<file path="src/rtl/atanh_iter.sv">
// Iterative fixed-point atanh(x) in signed Q2.12 using an odd Taylor series in Horner form.
// A single shared 14x14 multiplier is time-multiplexed by the FSM; one transaction in flight.
module atanh_iter #(
    parameter logic signed [13:0] CLAMP_LIM = 14'sd2048
) (
    input  logic               clk,
    input  logic               rst,
    input  logic signed [13:0] i_x,
    input  logic               i_valid,
    output logic               o_ready,
    output logic signed [13:0] o_fx,
    output logic               o_clamped,
    output logic               o_valid,
    input  logic               i_ready
);

    localparam logic signed [13:0] C9 = 14'sd455;
    localparam logic signed [13:0] C7 = 14'sd585;
    localparam logic signed [13:0] C5 = 14'sd819;
    localparam logic signed [13:0] C3 = 14'sd1365;

    typedef enum logic [2:0] {
        IDLE, SQUARE, HORNER, SCALE, MULX, FINAL, DONE
    } state_t;

    state_t             state_q;
    logic signed [13:0] x_q, x2_q, p_q, fx_q;
    logic [1:0]         cnt_q;
    logic               clamp_q, clamped_q, valid_q;

    logic signed [13:0] x_d;
    logic               clamp_d;
    logic signed [13:0] mul_a, mul_b, mul_res, coef;
    logic signed [27:0] prod;

    // Saturate the input to +/-CLAMP_LIM; the limit itself is not flagged.
    always_comb begin
        x_d     = i_x;
        clamp_d = 1'b0;
        if (i_x > CLAMP_LIM) begin
            x_d     = CLAMP_LIM;
            clamp_d = 1'b1;
        end else if (i_x < -CLAMP_LIM) begin
            x_d     = -CLAMP_LIM;
            clamp_d = 1'b1;
        end
    end

    always_comb begin
        mul_a = p_q;
        mul_b = x2_q;
        case (state_q)
            SQUARE:  begin mul_a = x_q; mul_b = x_q; end
            MULX:    begin mul_a = p_q; mul_b = x_q; end
            default: ;
        endcase
    end

    // Floor-truncating Q2.12 product: keep bits [25:12], drop the rest without saturation.
    assign prod    = mul_a * mul_b;
    assign mul_res = 14'(prod >>> 12);

    always_comb begin
        case (cnt_q)
            2'd0:    coef = C7;
            2'd1:    coef = C5;
            default: coef = C3;
        endcase
    end

    always_ff @(posedge clk) begin
        if (rst) begin
            state_q   <= IDLE;
            x_q       <= '0;
            x2_q      <= '0;
            p_q       <= '0;
            cnt_q     <= '0;
            clamp_q   <= 1'b0;
            fx_q      <= '0;
            clamped_q <= 1'b0;
            valid_q   <= 1'b0;
        end else begin
            case (state_q)
                IDLE: begin
                    if (i_valid) begin
                        x_q     <= x_d;
                        clamp_q <= clamp_d;
                        p_q     <= C9;
                        cnt_q   <= '0;
                        state_q <= SQUARE;
                    end
                end
                SQUARE: begin
                    x2_q    <= mul_res;
                    state_q <= HORNER;
                end
                HORNER: begin
                    p_q   <= mul_res + coef;
                    cnt_q <= cnt_q + 2'd1;
                    if (cnt_q == 2'd2) state_q <= SCALE;
                end
                SCALE: begin
                    p_q     <= mul_res;
                    state_q <= MULX;
                end
                MULX: begin
                    p_q     <= mul_res;
                    state_q <= FINAL;
                end
                FINAL: begin
                    fx_q      <= p_q + x_q;
                    clamped_q <= clamp_q;
                    valid_q   <= 1'b1;
                    state_q   <= DONE;
                end
                DONE: begin
                    if (i_ready) begin
                        valid_q <= 1'b0;
                        state_q <= IDLE;
                    end
                end
                default: state_q <= IDLE;
            endcase
        end
    end

    assign o_ready   = (state_q == IDLE);
    assign o_fx      = fx_q;
    assign o_clamped = clamped_q;
    assign o_valid   = valid_q;

endmodule

</file>
<file path="config.mk">
export PLATFORM = asap7
export DESIGN_NAME = atanh_iter
export DESIGN_NICKNAME = d
export VERILOG_FILES = /design/src/rtl/atanh_iter.sv
export SDC_FILE = /design/constraint.sdc
export NUM_CORES = 1
export LEC_CHECK = 0
export ABC_AREA = 1
export BUFFER_PORTS_ARGS = -buffer_cell BUFx2_ASAP7_75t_R
export CAP_MARGIN = 20
export CORE_MARGIN = 1
export CORE_UTILIZATION = 55
export CORNER = BC
export DETAILED_ROUTE_END_ITERATION = 10
export PLACE_DENSITY = 0.78
export SYNTH_ARGS = -nofsm -noshare
export SYNTH_HDL_FRONTEND = slang
export SYNTH_SLANG_ARGS = --single-unit
export TNS_END_PERCENT = 50
</file>
<file path="constraint.sdc">
# times in ps, capacitances in fF
create_clock -name clk -period 770 [get_ports clk]
set_input_delay 77 -clock clk [delete_from_list [all_inputs] [get_ports clk]]
set_output_delay 77 -clock clk [all_outputs]
set_load 1 [all_outputs]
</file>
==> results.md <==
- Outcome: finished clean
- First-pass GRT wire length: 5740 µm
- Clock-pin slew on the worst setup and hold paths: 16 ps
- Vias in the first global route: 11771
- Rel. slew slack: 39.8%
- Final clock skew: 3.16 ps
- Remaining DRCs: 0
- CP Class: flop to flop
- I/O Pins: 35
- CP Launch Type: flop
- Crit path top cell by count: INVx1
- Die H: 19.6 µm
- Netlist cell types: 39
- CP max-delay cell: DFFHQNx2
- DP HPWL: 3030 µm
- Slew Viols, Final: 0
- Synth Register Bits: 63
- WL/cell: 1.99 µm
- CTS Sinks: 63
- Post-route core utilization: 62.3%
- Largest fanout on the critical path: 14
- YS warnings: 1
- Worst path arrival time: 801 ps
- Via count: 12741
- Placed insts: 1764
- RSZ-0062 raised after global routing: true
- N_diodes: 0
- CTS root buffer: BUFx4
- Synthesized area per cell: 0.107 µm²
- Clock latency on the worst-skew pair: 47 ps
- Placed inst area: 179 µm²
- Setup-failing EPs final: 0
- Hold WC Path Type: flop to flop
- Fraction of layout cells with a size suffix above 1: 35.1%
- Layout area overhead: 10.7%
- Endpoint type of the worst setup path: flop
- Buffers on Ports: 34
- Final Hold Viols: 0
- Congestion Overflow GR: 0
- CTS buffer count: 9
- Largest net degree at the start of global routing: 36
- DIE AREA: 385 µm²
- CORE AREA: 303 µm²
- Cell area after synthesis: 171 µm²
- Worst endpoint required time: 808 ps
- Final cell count without fillers: 1854
- 1st-iter DRT viols: 202
- Net Count, Synth: 1781
- Nets: 1911
- Fillers: 1533
- CTS tree: done
- Max_cap viols: 0
- Cells after synthesis: 1591
- Max Root-Sink Buffers: 2
- Drt pass-1 iters: 4
- Die Wd: 19.6 µm
- CP max stage delay: 55 ps
- Final Instance Area: 189 µm²
- Sequential fraction of the synthesis area: 10.8%
- Worst-Margin Slew: 193 ps
- Rows: 64
- GPL Wtd Cong: 0.643
- Antenna-violating nets left: 0
- Fin crit share: 99.0%
- Starting Density: 56.3%
- Vias per inst: 6.87
- Final WL: 3690 µm
- Post-layout min period: 763 ps
- Peak Freq: 1310 MHz
- H-Tree Depth: 3
- All-Layer GR Usage: 11.4%
==> area by class of cell <==
cell class | count | area (µm²) | share of cell area (%)
clock buffers | 14 | 1.53 | 0.810
flip-flops and latches | 63 | 18.4 | 9.74
multi-input cells | 1077 | 132 | 69.9
inverters | 400 | 17.9 | 9.50
repair buffers | 169 | 15.0 | 7.95
well taps | 128 | 3.73 | 1.98
repair inverters | 1 | 0.0583 | 0.0309
clock inverters | 2 | 0.146 | 0.0772
==> flip-flops by register name, summed over array words and instances, names as in the netlist <==
| name | cells |
|---|---|
| clamp_q | 1 |
| cnt_q | 2 |
| o_clamped | 1 |
| o_fx | 14 |
| o_valid | 1 |
| p_q | 14 |
| state_q | 3 |
| x2_q | 14 |
| x_q | 13 |
==> stage by stage <==
step,setup WS [ps],setup TNS [ps],hold slack (ps)
floorplan,0.512,0,35.1
global placement,-8.30,-34.1,35.9
detailed placement,-17.0,-93.3,36.2
CTS,0.308,0,36.4
global route,-15.5,-83.9,37.5
finish,7.48,0,36.1
==> worst max-delay path: cells and delay by family, from the launching register on <==
kind | cells | cell delay [ps]
buf+inv | 10 | 172
xor+xnor | 2 | 70
fa+ha+maj | 4 | 155
flops | 1 | 55
simple gates | 11 | 169
compound gates | 8 | 122
==> cells in the mapped netlist (all sizes together) <==
master,number,share of area [%]
INV,400,10
NOR2,140,7.3
OR5,2,0.14
OA211,8,0.55
OR4,4,0.24
AO211,1,0.14
AOI211,1,0.10
MAJ,4,0.31
AOI22,1,0.085
NOR3,2,0.19
NAND2,132,7.0
DFFHQN,63,11
FA,172,21
AO22,11,0.85
OAI21,53,3.6
AO32,8,0.55
AO21,83,4.3
BUF,53,2.4
XOR2,96,9.0
XNOR2,19,1.8
OA21,69,4.1
OR2,6,0.31
OR3,2,0.10
AND3,14,0.72
AND2,163,8.4
AO221,3,0.26
AND4,1,0.060
AOI21,66,4.5
AOI221,4,0.48
NAND3,10,0.94
==> cell families (layout without fill, tap and decap cells) <==
logic type	after synthesis	count (layout)	synth area share (%)
buffers and inverters	453	586	12.7
and+or+nand+nor	476	477	25.4
adders and majority gates	176	176	20.9
DFF	63	63	10.8
AOI/OAI and AO/OA	308	309	19.5
xor gates and xnor gates	115	115	10.8
==> layout by cell type (no fill, tap or decap), types with 53 or more instances in the layout <==
master	n
XOR2x2	95
NOR2x1	129
OA21x2	70
AO21x1	79
AND2x2	157
BUFx3	122
INVx1	376
FAx1	172
AOI21x1	66
DFFHQNx1	61
OAI21x1	53
NAND2x1	121
==> worst paths after layout <==
check	startpoint	to	slack (ps)	depth (start not counted)
setup / recovery	state_q[0]	p_q[10]	7	35
hold / removal	o_fx[1]	o_fx[1]	36	1
setup reg to reg	state_q[0]	p_q[10]	7	35
hold reg to reg	o_fx[1]	o_fx[1]	36	1
==> layer usage <==
layer	routed length, µm	part of all wire [%]	vias up	global-route usage (%)
M3	1880	51	854	23.6
M7	0	0	-	0
M6	0	0	0	0
M5	65	1.8	0	1.22
M1	-	-	4649	-
M2	1290	35	7174	27.8
M4	453	12	64	2.59
==> what timing repair did <==
item,4_1_cts,5_1_grt
setup buffers,16,55
cloned,0,3
gates resized for setup,14,33
setup endpoints to repair,8,10
hold buffers,0,0
pin swaps,11,105
Power is not shown: default switching activity piles up to over one toggle a cycle in this logic, so the estimate is an artifact.
